<file path="config.mk">
export PLATFORM = ihp-sg13g2
export DESIGN_NAME = stage_memory
export DESIGN_NICKNAME = d
export VERILOG_FILES = /design/src/rtl/core_pkg.sv /design/src/rtl/dmem_beat_ctrl.sv /design/src/rtl/stage_memory.sv
export SDC_FILE = /design/constraint.sdc
export NUM_CORES = 1
export LEC_CHECK = 0
export BUFFER_PORTS_ARGS = -buffer_cell sg13g2_buf_2
export CAP_MARGIN = 10
export CORE_UTILIZATION = 57
export CTS_CLUSTER_DIAMETER = 40
export DETAILED_ROUTE_END_ITERATION = 8
export GPL_TIMING_DRIVEN = 0
export PLACE_DENSITY_LB_ADDON = 0.05
export SLEW_MARGIN = 5
export SYNTH_ARGS = -nofsm -noshare
export SYNTH_HDL_FRONTEND = slang
export SYNTH_HIERARCHICAL = 1
export SYNTH_SLANG_ARGS = --single-unit
</file>
<file path="constraint.sdc">
create_clock -name clk -period 4.2 [get_ports clk]
set_input_delay 0.84 -clock clk [delete_from_list [all_inputs] [get_ports clk]]
set_output_delay 0.84 -clock clk [all_outputs]
set_load 0.005 [all_outputs]
</file>
<file path="src/rtl/core_pkg.sv">
// Shared types and sizes for the memory stage: FSM state encoding and vector geometry.
package core_pkg;
   typedef enum logic [1:0] {
      IDLE   = 2'd0,
      ACCESS = 2'd1,
      DONE   = 2'd2
   } mem_state_t;

   localparam int WORD_W = 32;
   localparam int VLANES = 4;
endpackage

</file>
<file path="src/rtl/dmem_beat_ctrl.sv">
// Data-memory beat sequencer: walks one (scalar) or LANES (vector) word beats over the
// req/ack bus, generating word-aligned addresses and the front-end stall.
//
//   state  | meaning
//   IDLE   | no transaction; a pending access starts one next cycle (stall already high)
//   ACCESS | bus request active for the current beat; advance on ack
//   DONE   | final beat acknowledged; MEM/WB captures the result on the closing edge
module dmem_beat_ctrl
   import core_pkg::*;
#(
   parameter int LANES = VLANES,
   parameter int BW    = (LANES > 1) ? $clog2(LANES) : 1
) (
   input  logic              clk,
   input  logic              reset,
   input  logic              access_i,
   input  logic              store_i,
   input  logic              vector_i,
   input  logic [WORD_W-1:0] base_addr_i,
   input  logic              dmem_ack_i,
   output logic              dmem_req_o,
   output logic              dmem_we_o,
   output logic [WORD_W-1:0] dmem_addr_o,
   output logic [BW-1:0]     beat_o,
   output logic              done_o,
   output logic              stall_o
);
   mem_state_t        state_q;
   logic [BW-1:0]     beat_q;
   logic [BW-1:0]     last_beat;
   logic              req_q;
   logic              we_q;
   logic [WORD_W-1:0] addr_q;

   assign last_beat = vector_i ? BW'(LANES - 1) : '0;

   // Bus outputs are registered, so they stay put across wait cycles by construction.
   always_ff @(posedge clk) begin
      if (reset) begin
         state_q <= IDLE;
         beat_q  <= '0;
         req_q   <= 1'b0;
         we_q    <= 1'b0;
         addr_q  <= '0;
      end else begin
         case (state_q)
            IDLE: begin
               if (access_i) begin
                  state_q <= ACCESS;
                  beat_q  <= '0;
                  req_q   <= 1'b1;
                  we_q    <= store_i;
                  addr_q  <= {base_addr_i[WORD_W-1:2], 2'b00};
               end
            end
            ACCESS: begin
               if (dmem_ack_i) begin
                  if (beat_q == last_beat) begin
                     state_q <= DONE;
                     beat_q  <= '0;
                     req_q   <= 1'b0;
                     we_q    <= 1'b0;
                     addr_q  <= '0;
                  end else begin
                     beat_q <= beat_q + 1'b1;
                     addr_q <= addr_q + WORD_W'(4);
                  end
               end
            end
            DONE:    state_q <= IDLE;
            default: state_q <= IDLE;
         endcase
      end
   end

   assign dmem_req_o  = req_q;
   assign dmem_we_o   = we_q;
   assign dmem_addr_o = addr_q;
   assign beat_o      = beat_q;
   assign done_o      = (state_q == DONE);
   assign stall_o     = ((state_q == IDLE) && access_i) || (state_q == ACCESS);
endmodule

</file>
<file path="src/rtl/stage_memory.sv">
// Memory pipeline stage: scalar/vector loads and stores over a 32-bit req/ack bus,
// load-lane assembly, and the MEM/WB pipeline register.
module stage_memory
   import core_pkg::*;
#(
   parameter int XLEN  = WORD_W,
   parameter int LANES = VLANES
) (
   input  logic                  clk,
   input  logic                  reset,
   input  logic                  wb_clear,
   input  logic [31:0]           mem_instr,
   input  logic                  mem_reg_write,
   input  logic                  mem_mem_write,
   input  logic                  mem_mem_read,
   input  logic                  mem_vector_op,
   input  logic [1:0]            mem_result_src,
   input  logic [XLEN*LANES-1:0] mem_alu_result,
   input  logic [XLEN*LANES-1:0] mem_write_data,
   input  logic [31:0]           mem_pc_plus_4,
   input  logic [XLEN*LANES-1:0] mem_imm_ext,
   input  logic [4:0]            mem_rd,
   output logic                  dmem_req,
   output logic                  dmem_we,
   output logic [31:0]           dmem_addr,
   output logic [XLEN-1:0]       dmem_wdata,
   input  logic [XLEN-1:0]       dmem_rdata,
   input  logic                  dmem_ack,
   output logic                  mem_stall,
   output logic [31:0]           wb_instr,
   output logic                  wb_reg_write,
   output logic [1:0]            wb_result_src,
   output logic                  wb_vector_op,
   output logic [XLEN*LANES-1:0] wb_alu_result,
   output logic [XLEN*LANES-1:0] wb_read_data,
   output logic [31:0]           wb_pc_plus_4,
   output logic [XLEN*LANES-1:0] wb_imm_ext,
   output logic [4:0]            wb_rd
);
   localparam int BW = (LANES > 1) ? $clog2(LANES) : 1;

   logic                       access;
   logic                       start;
   logic                       done;
   logic [BW-1:0]              beat;
   logic [LANES-1:0][XLEN-1:0] wr_lanes;
   logic [LANES-1:0][XLEN-1:0] rd_buf_q;
   logic [XLEN*LANES-1:0]      rd_data_d;

   assign access   = mem_mem_read | mem_mem_write;
   assign wr_lanes = mem_write_data;

   dmem_beat_ctrl #(.LANES(LANES), .BW(BW)) u_ctrl (
      .clk         (clk),
      .reset       (reset),
      .access_i    (access),
      .store_i     (mem_mem_write),
      .vector_i    (mem_vector_op),
      .base_addr_i (mem_alu_result[31:0]),
      .dmem_ack_i  (dmem_ack),
      .dmem_req_o  (dmem_req),
      .dmem_we_o   (dmem_we),
      .dmem_addr_o (dmem_addr),
      .beat_o      (beat),
      .done_o      (done),
      .stall_o     (mem_stall)
   );

   assign dmem_wdata = dmem_req ? wr_lanes[beat] : '0;

   // Access is still asserted during DONE (EX/MEM not yet advanced), so exclude it here.
   assign start = access & ~dmem_req & ~done;

   always_ff @(posedge clk) begin
      if (reset || start) begin
         rd_buf_q <= '0;
      end else if (dmem_req && dmem_ack && !dmem_we) begin
         rd_buf_q[beat] <= dmem_rdata;
      end
   end

   always_comb begin
      rd_data_d = '0;
      if (mem_vector_op) begin
         rd_data_d = rd_buf_q;
      end else begin
         rd_data_d[XLEN-1:0] = rd_buf_q[0];
      end
   end

   always_ff @(posedge clk) begin
      if (reset || wb_clear) begin
         wb_instr      <= '0;
         wb_reg_write  <= 1'b0;
         wb_result_src <= '0;
         wb_vector_op  <= 1'b0;
         wb_alu_result <= '0;
         wb_read_data  <= '0;
         wb_pc_plus_4  <= '0;
         wb_imm_ext    <= '0;
         wb_rd         <= '0;
      end else if (mem_stall) begin
         wb_reg_write <= 1'b0;
         wb_vector_op <= 1'b0;
         wb_rd        <= '0;
      end else begin
         wb_instr      <= mem_instr;
         wb_reg_write  <= mem_reg_write;
         wb_result_src <= mem_result_src;
         wb_vector_op  <= mem_vector_op;
         wb_alu_result <= mem_alu_result;
         wb_read_data  <= rd_data_d;
         wb_pc_plus_4  <= mem_pc_plus_4;
         wb_imm_ext    <= mem_imm_ext;
         wb_rd         <= mem_rd;
      end
   end
endmodule

</file>
==> results.yml, run 1 <==
layout:
  nets: 5586
  drive_above_1_share_pct: 29.4
  antenna_cells: 0
  n_fill_cell: 3442
  postLayoutCoreUtil_pct: 83.8
  area_growth_pct: 45.0
routing:
  wl_per_cell_um: 35.2
  antenna_left: 0
  routed_wl_um: 182000
  wl_metal3_um: 79600
  drcViolationCount: 0
  drt-metal2-wl_um: 87300
  drtIter0Drc: 2548
  metal4_length_um: 14300
  vias: 30500
  vias_per_cell: 5.90
  drt_pass1_iterations: 5
timing:
  worst_slack_ns: 1.05
  setup_viol: 0
  max_freq_mhz: 317
  timing_hold_violations_final: 0
  fin_crit_sh_pct: 75.0
  tightestPinTransition_ns: 0.458
  rsz0062_at_grt: "no"
  holdWs_ns: 0.295
  drv_fanout: 1
  final_max_slew_viol_count: 0
  slew-limit-headroom_pct: 81.8
  period_needed_ns: 3.15
  finalSetupTns_ns: 0
  skew_ns: 0.0147
placed_design:
  io_buffers: 1016
  dp_slack_ns: 0.629
  gp_congestion: 0.671
  dp_hpwl_um: 145000
clock_network:
  cts_tree: "built"
  numCtsBuffers: 169
  cts-hold-fix-buffers: 0
  root_buffer: "buf_16"
  clkSinkCount: 621
  cts.clk_slew.worst_paths_ns: 0.02
  htree_levels: 5
  clock_latency_ns: 0.40
  cts_resized: 0
  clockBufferDepth: 4
  cts_setup_buffers: 0
setup_path:
  crit_slowest_cell: "buf_1"
  cp-end-kind: "register"
  r2r_setup_slack_ns: 2.36
  worstPathRequired_ns: 4.47
  path_class: "in2reg"
  crit_top_cell: "buf_1"
  cpLargestDelayFamily: "buffers and inverters"
  cp-start-kind: "primary input"
  crit_fanout: 8
  path_buf_inv: 13
  path_cells: "buf_2, or2_1, buf_4, buf_8, buf_1, buf_2, buf_1, buf_1, nor2_1, nor2_1, buf_2, buf_8, buf_4, buf_1, buf_2, buf_1, nand2b_1, a21oi_1"
  cpPeakStageDelay_ns: 0.26
  arrival_ns: 3.42
synthesis:
  yosysTopAreaCell: "dfrbpq_1"
  synth-seq-area-share_pct: 55.6
  synth_top_area_share_pct: 55.6
  ys_ff_latch: 621
  netlist_area_um2: 54700
  synth.area.top_cells: "dfrbpq_1 56%, nand2b_1 8.7%, a21oi_1 8.4%"
  synth_warnings: 4
  syn_area_per_cell_um2: 18.1
  synth.distinct_cells: 37
  syn_inst: 3029
worst_hold_path:
  hold_class: "reg2reg"
grt:
  grt_pass1_wl_um: 251000
  grt_overflow: 0
  grt_max_degree: 17
  first_global_vias: 29600
  grt_antenna_before_repair: 1
  grt_util_all_layers_pct: 19.0
floorplanning:
  nWellTaps: 0
  num_io_pins: 1019
  chipWidth_um: 345
  core_um2: 94600
  die_area_um2: 119000
  rows: 81
  die_h_um: 345
  start_util_pct: 57.8
pwr:
  leakage_nw: 1640
  irDropWorstVdd_mv: 5.46
  power_density_nw_per_um2: 238
status:
  violations: "fanout limit"
  run_status: "finished, violations left"
job:
  cap_viol_max_count: 0
## final timing paths
kind                                     to                            from  cells after the start
max          wb_alu_result[92]$_SDFFE_PP0N_                   mem_mem_write                     18
min reg2reg   wb_read_data[27]$_SDFFE_PP0N_   wb_read_data[27]$_SDFFE_PP0N_                      2
min           wb_read_data[27]$_SDFFE_PP0N_   wb_read_data[27]$_SDFFE_PP0N_                      2
max reg2reg  wb_alu_result[92]$_SDFFE_PP0N_  u_ctrl/state_q[0]$_SDFFE_PP0P_                     10
## power breakdown
part | switching [mW] | internal, mW | total [mW]
sequential | 0.0641 | 8.18 | 8.25
clock | 2.54 | 6.66 | 9.20
combinational | 0.807 | 0.608 | 1.42
## worst min-delay path, delay by kind of cell (launching register included)
kind	cells	cell delay [ns]
flip-flops	1	0.17
AO/OA/AOI/OAI	1	0.05
AND/OR/NAND/NOR	1	0.04
## per-layer routing
layer   GRT usage (%)  share of wire [%]  vias up
Metal1              -                  -    14400
Metal2           45.5                 48    14600
Metal3           29.8                 44     1515
Metal4           2.00                7.9       63
Metal5          0.165               0.47        -
## cell type report
| class | instances | area (um^2) | share of cell area (%) |
|---|---|---|---|
| sequential | 621 | 30400 | 38.3 |
| multi-input combinational | 2128 | 21200 | 26.7 |
| tie | 623 | 4520 | 5.70 |
| timing repair buffer | 1271 | 11100 | 14.0 |
| clock inverter | 53 | 381 | 0.480 |
| clock buffer | 201 | 8680 | 10.9 |
| inverter | 8 | 43.5 | 0.0549 |
| buffer | 269 | 3020 | 3.81 |
## synth_stat cells (all sizes together)
cell type / number
nor3: 19
a22oi: 106
or2: 3
or3: 4
mux2: 133
and4: 2
nand3: 25
tielo: 1
a21oi: 544
xnor2: 1
dfrbpq: 621
tiehi: 2
a221oi: 3
nand4: 11
nand2b: 522
buf: 269
nand2: 378
mux4: 32
inv: 8
and3: 5
nor4: 10
nand3b: 10
and2: 51
a21o: 12
or4: 3
nor2b: 104
nor2: 117
o21ai: 33
## cell families (layout without fill, tap and decap cells)
family / Yosys count / after routing / synth area share, %
and+or+nand+nor: 1264 / 1264 / 19.7
AOI/OAI and AO/OA: 698 / 698 / 12.4
DFF: 621 / 621 / 55.6
buffers and inverters: 277 / 1802 / 5.60
muxes: 165 / 165 / 6.64
other: 3 / 623 / 0.0398
xor gates and xnor gates: 1 / 1 / 0.0265
## state kept, by name, summed over array words and instances (netlist names), 2 cells and up
name / cells
wb_instr: 32
wb_pc_plus_4: 32
wb_imm_ext: 128
u_ctrl/state_q: 2
wb_rd: 5
rd_buf_q: 128
wb_result_src: 2
u_ctrl/dmem_addr_o: 30
u_ctrl/beat_o: 2
wb_alu_result: 128
wb_read_data: 128
## per-stage QoR
| stage | instance area (um^2) | total power, mW | std cells |
|---|---|---|---|
| 2_1_floorplan | 59200 | 9.00 | 3649 |
| 3_3_place_gp | 68400 | 9.53 | 4665 |
| 3_5_place_dp | 70300 | 9.65 | 4920 |
| 4_1_cts | 79300 | 18.8 | 5174 |
| 5_1_grt | 79300 | 19.2 | 5174 |
| 6_report | 79300 | 18.9 | 5174 |
## cell usage in the layout, fill, tap and decap left out, drive strengths merged, types with 10 or more instances in the layout
master and n:
nand2b 522, nand3b 10, nor2 117, dfrbpq 621, nand4 11, nand2 378, nor2b 104, nor3 19
and2 51, mux4 32, buf 1741, inv 61, nand3 25, a21oi 544, a22oi 106, mux2 133
a21o 12, o21ai 33, tiehi 621, nor4 10
No activity file was read; power rests on OpenSTA's default activity.
==> run 2, diff against run 1 <==
--- a/config.mk
+++ b/config.mk
@@ -7,7 +7,7 @@
 export LEC_CHECK = 0
 export BUFFER_PORTS_ARGS = -buffer_cell sg13g2_buf_2
 export CAP_MARGIN = 10
-export CORE_UTILIZATION = 57
+export CORE_UTILIZATION = 48
 export CTS_CLUSTER_DIAMETER = 40
 export DETAILED_ROUTE_END_ITERATION = 8
 export GPL_TIMING_DRIVEN = 0
==> constraint.sdc (replaced) <==
create_clock -name clk -period 2.7 [get_ports clk]
set_input_delay 0.54 -clock clk [delete_from_list [all_inputs] [get_ports clk]]
set_output_delay 0.54 -clock clk [all_outputs]
set_load 0.005 [all_outputs]
==> run 2 against run 1 <==
  * The flow still finishes with violations (fanout limit)
  * Via count decreased by 5.5%
  * Count of clock-buffer cells in the layout down 8
  * Die area grew 17%
  * First-iteration DRC count fell by 27%
  * Register-to-register slack worse by 1.5 ns
  * Hold slack lost 0.0015 ns
  * Global-route usage is 3.3 points lower
  * Non-clock buffer count fell by 1
  * Sequential power is 55% higher
  * Sequential cell count is the same
  * Cell area fell by 0.24%
  * Combinational power increased by 52%
  * Critical path type is now reg2out
  * Highest routed layer unchanged
==> results.yml, run 2 (synthesized netlist as in run 1, its figures left out) <==
routing:
  wl_per_cell_um: 33.9
  antenna_left: 0
  drcViolationCount: 0
  drt_pass1_iterations: 5
  vias_per_cell: 5.57
  routed_wl_um: 175000
  vias: 28800
  drtIter0Drc: 1850
floorplanning:
  start_util_pct: 48.8
  die_h_um: 373
  chipWidth_um: 373
  num_io_pins: 1019
  die_area_um2: 139000
  core_um2: 112000
  rows: 88
  nWellTaps: 0
setup_path:
  ff2ff_path_depth: 10
  arrival_ns: 2.02
  path_buf_inv: 5
  cp-start-kind: "register"
  cpPeakStageDelay_ns: 0.34
  cp_num_cells: 7
  cp-end-kind: "primary output"
  cpLargestDelayFamily: "buffers and inverters"
  worstPathRequired_ns: 2.16
  r2r-end: "rd_buf_q[91]$_SDFFE_PP0P_"
  path_class: "reg2out"
  path_cells: "buf_4, buf_1, buf_4, buf_1, mux4_1, and2_1, buf_2"
  crit_fanout: 8
  r2r_setup_slack_ns: 0.88
  timing.rr.start: "u_ctrl/dmem_req_o$_SDFFE_PP0P_"
  crit_slowest_cell: "buf_1"
status:
  violations: "fanout limit"
  run_status: "finished, violations left"
layout:
  n_fill_cell: 5257
  final_common_cell: "buf_2"
  antenna_cells: 0
  nets: 5591
  layout.cells.non_filler: 5179
  final_cell_area_um2: 79100
  drive_above_1_share_pct: 29.3
  area_growth_pct: 44.7
  layout_common_cells: "1183 x buf_2, 621 x dfrbpq_1, 621 x tiehi"
  postLayoutCoreUtil_pct: 70.6
timing:
  drv_fanout: 1
  final_max_slew_viol_count: 0
  tightestPinTransition_ns: 0.479
  timing_hold_violations_final: 0
  skew_ns: 0.0123
  setup_viol: 0
  max_freq_mhz: 391
  holdWs_ns: 0.294
  period_needed_ns: 2.56
  slew-limit-headroom_pct: 80.9
  rsz0062_at_grt: "no"
  finalSetupTns_ns: 0
  fin_crit_sh_pct: 94.7
grt:
  grt_overflow: 0
  grt_antenna_before_repair: 0
  grt_util_all_layers_pct: 15.7
  grt_pass1_wl_um: 242000
  first_global_vias: 28800
  grt_max_degree: 17
worst_hold_path:
  hold_path_end: "wb_imm_ext[20]$_SDFFE_PP0N_"
  hold_class: "reg2reg"
  hold_path_depth: 2
  hold_start: "wb_imm_ext[20]$_SDFFE_PP0N_"
clock_network:
  cts-hold-fix-buffers: 0
  numCtsBuffers: 175
  cts.clk_slew.worst_paths_ns: 0.02
  clock_latency_ns: 0.40
  clockBufferDepth: 4
  root_buffer: "buf_16"
  cts_tree: "built"
  htree_levels: 5
  clkSinkCount: 621
job:
  cap_viol_max_count: 0
placed_design:
  io_buffers: 1016
  dp_hpwl_um: 143000
  placed_cells: 4919
  dpl_cell_area_um2: 70300
  gp_congestion: 0.630
pwr:
  power_density_nw_per_um2: 366
  irDropWorstVdd_mv: 17.7
  leakage_nw: 2650
-- run 2: metal layers --
metal   wire (um)  global-route usage (%)
Metal5        365                  0.0964
Metal4       7860                   0.609
Metal3      79800                    25.6
Metal2      87400                    37.7
-- run 2: report_power, final --
group	switching [mW]	total [mW]	internal (mW)
combinational	1.21	2.16	0.946
clock	3.89	14.0	10.1
sequential	0.0928	12.8	12.7
-- run 2: worst min-delay path, cell delays in order (launching register included) --
cell,delay [ns]
dfrbpq_1,0.17
nand2_1,0.04
a21oi_1,0.05
-- run 2: repair_timing --
item,in CTS,in global routing
setup buffers,0,0
cloned,0,0
setup endpoints to repair,3,1
resized for setup,1,1
-- run 2: final cells by class --
type	count	area, um^2	area share (%)
flip-flops and latches	621	30400	38.4
plain buffers	269	3020	3.82
repair buffers	1270	11100	14.0
clock inverters	67	468	0.592
inverters	8	43.5	0.0550
tie cells	623	4520	5.71
multi-input cells	2128	21200	26.8
clock buffers	193	8410	10.6
-- run 2: worst max-delay path by stage --
stage                                              from                                  end  slack (ns)
after floorplan                            mem_mem_read  u_ctrl/dmem_addr_o[28]$_SDFFE_PP0P_        0.94
after global placement                    mem_mem_write  u_ctrl/dmem_addr_o[13]$_SDFFE_PP0P_        0.14
after detailed placement                  mem_mem_write       wb_read_data[110]$_SDFFE_PP0N_       -0.26
after CTS                 u_ctrl/beat_o[1]$_SDFFE_PP0P_                       dmem_wdata[28]        0.08
after global routing      u_ctrl/beat_o[1]$_SDFFE_PP0P_                       dmem_wdata[20]        0.01
final                     u_ctrl/beat_o[1]$_SDFFE_PP0P_                       dmem_wdata[20]        0.14
-- run 2: through the flow --
| step | setup WS, ns | total power, mW |
|---|---|---|
| 2_1_floorplan | 0.943 | 14.0 |
| 3_3_place_gp | 0.142 | 14.8 |
| 3_5_place_dp | -0.262 | 15.0 |
| 4_1_cts | 0.0819 | 28.9 |
| 5_1_grt | 0.0132 | 29.5 |
| 6_report | 0.144 | 28.9 |
==> run 3, diff against run 2 <==
--- a/config.mk
+++ b/config.mk
@@ -5,7 +5,7 @@
 export SDC_FILE = /design/constraint.sdc
 export NUM_CORES = 1
 export LEC_CHECK = 0
-export BUFFER_PORTS_ARGS = -buffer_cell sg13g2_buf_2
+export BUFFER_PORTS_ARGS = -buffer_cell sg13g2_buf_4
 export CAP_MARGIN = 10
 export CORE_UTILIZATION = 48
 export CTS_CLUSTER_DIAMETER = 40
==> run 3 against run 2 <==
  * The flow still finishes with violations (fanout limit)
  * Clock skew hardly changed
  * Sequential share of layout area is 2.6 points lower
  * Count of clock-buffer cells in the layout is 4 higher
  * Core utilization is 5.1 points higher
==> results.yml, run 3 (synthesized netlist as in run 1, its figures left out) <==
layout:
  area_growth_pct: 55.2
  layout_common_cells: "1049 x buf_4, 621 x dfrbpq_1, 621 x tiehi"
  final_common_cell: "buf_4"
  drive_above_1_share_pct: 29.3
  nets: 5593
  final_cell_area_um2: 84900
  antenna_cells: 0
worst_hold_path:
  hold_class: "in2reg"
setup_path:
  cp-start-kind: "register"
  path_cells: "buf_4, buf_1, buf_4, buf_2, mux4_1, and2_1, buf_4"
  crit_slowest_cell: "mux4_1"
  cpPeakStageDelay_ns: 0.28
  crit_top_cell: "buf_4"
  crit_fanout: 8
  worstPathRequired_ns: 2.16
  path_class: "reg2out"
  cp-end-kind: "primary output"
  arrival_ns: 1.97
job:
  cap_viol_max_count: 0
pwr:
  leakage_nw: 2470
  p_sw_mw: 5.25
  pwr-share-comb_pct: 8.1
  clkPwrFrac_pct: 48.4
  swShare_pct: 17.8
  seq_power_share_pct: 43.4
  power_density_nw_per_um2: 348
  irDropWorstVdd_mv: 8.26
  p_int_mw: 24.3
floorplanning:
  nWellTaps: 0
  die_area_um2: 139000
  chipWidth_um: 373
  start_util_pct: 48.8
  rows: 88
  num_io_pins: 1019
  die_h_um: 373
  core_um2: 112000
placed_design:
  dpl_cell_area_um2: 75800
  dp_hpwl_um: 147000
  io_buffers: 1016
  gp_congestion: 0.631
  dp_slack_ns: -0.222
routing:
  drt_pass1_iterations: 5
  metal4_length_um: 8100
  drcViolationCount: 0
  wl_per_cell_um: 34.7
  routed_wl_um: 180000
  wl_metal3_um: 81500
  vias: 29000
  drtIter0Drc: 1856
  antenna_left: 0
  drt-metal2-wl_um: 89600
  vias_per_cell: 5.59
timing:
  setup_viol: 0
  drv_fanout: 1
  period_needed_ns: 2.51
  worst_slack_ns: 0.187
  timing_hold_violations_final: 0
  tightestPinTransition_ns: 0.394
  skew_ns: 0.0127
  rsz0062_at_grt: "no"
  max_freq_mhz: 398
  final_max_slew_viol_count: 0
  fin_crit_sh_pct: 93.1
  slew-limit-headroom_pct: 84.3
grt:
  grt_pass1_wl_um: 249000
  grt_antenna_before_repair: 0
  first_global_vias: 29100
  grt_max_degree: 17
  grt_overflow: 0
  grt_util_all_layers_pct: 16.3
clock_network:
  clock_latency_ns: 0.40
  cts_resized: 1
  numCtsBuffers: 177
  htree_levels: 5
  root_buffer: "buf_16"
  cts.clk_slew.worst_paths_ns: 0.02
  clockBufferDepth: 4
  clkSinkCount: 621
  cts_tree: "built"
  cts-hold-fix-buffers: 0
  cts_setup_buffers: 0
status:
  violations: "fanout limit"
  run_status: "finished, violations left"
## run 3: path summary, 6_finish.rpt
| path | from | end | slack (ns) | cells after the start |
|---|---|---|---|---|
| worst min register to register | wb_instr[27]$_SDFFE_PP0N_ | wb_instr[27]$_SDFFE_PP0N_ | 0.30 | 2 |
| worst min-delay path | mem_rd[2] | wb_rd[2]$_SDFF_PP0_ | 0.29 | 2 |
| worst max register to register | u_ctrl/dmem_req_o$_SDFFE_PP0P_ | rd_buf_q[92]$_SDFFE_PP0P_ | 0.88 | 10 |
| worst max-delay path | u_ctrl/beat_o[1]$_SDFFE_PP0P_ | dmem_wdata[3] | 0.19 | 7 |
## run 3: final cells by class
cell class / instances / area, um^2
inverters: 8 / 43.5
clock inverters: 63 / 419
multi-input cells: 2128 / 21200
tie cells: 623 / 4520
fillers: 4784 / 27200
plain buffers: 269 / 3020
flip-flops and latches: 621 / 30400
repair buffers: 1270 / 16600
clock buffers: 197 / 8670
## run 3: critical path: cells and delay by family (launching register included)
| kind | cells | cell delay [ns] |
|---|---|---|
| buffers and inverters | 5 | 0.93 |
| multiplexers | 1 | 0.28 |
| flip-flops | 1 | 0.23 |
| AND/OR/NAND/NOR | 1 | 0.14 |
## run 3: metrics by stage
| step | cells | hold WS, ns | setup TNS, ns | power [mW] | util, % |
|---|---|---|---|---|---|
| after floorplan | 3649 | 0.281 | 0 | 14.0 | - |
| after global placement | 4665 | 0.287 | 0 | 15.1 | 66.0 |
| after detailed placement | 4919 | 0.289 | -49.40 | 15.3 | 67.6 |
| after CTS | 5179 | 0.225 | 0 | 29.5 | 75.7 |
| after global routing | 5179 | 0.211 | 0 | 30.1 | 75.7 |
| final | 5179 | 0.289 | 0 | 29.5 | 75.7 |
## run 3: power groups by stage
stage	registers (mW)	clock network, mW	logic [mW]
2_1_floorplan	12.9	0	1.11
3_3_place_gp	12.9	0	2.17
3_5_place_dp	12.9	0	2.34
4_1_cts	12.8	14.3	2.36
5_1_grt	12.8	14.7	2.57
6_report	12.8	14.3	2.40
## run 3: layer usage
layer | share of wire (%) | GRT usage (%)
Metal2 | 50 | 39.1
Metal3 | 45 | 26.5
Metal4 | 4.5 | 0.590
Metal5 | 0.22 | 0.0865
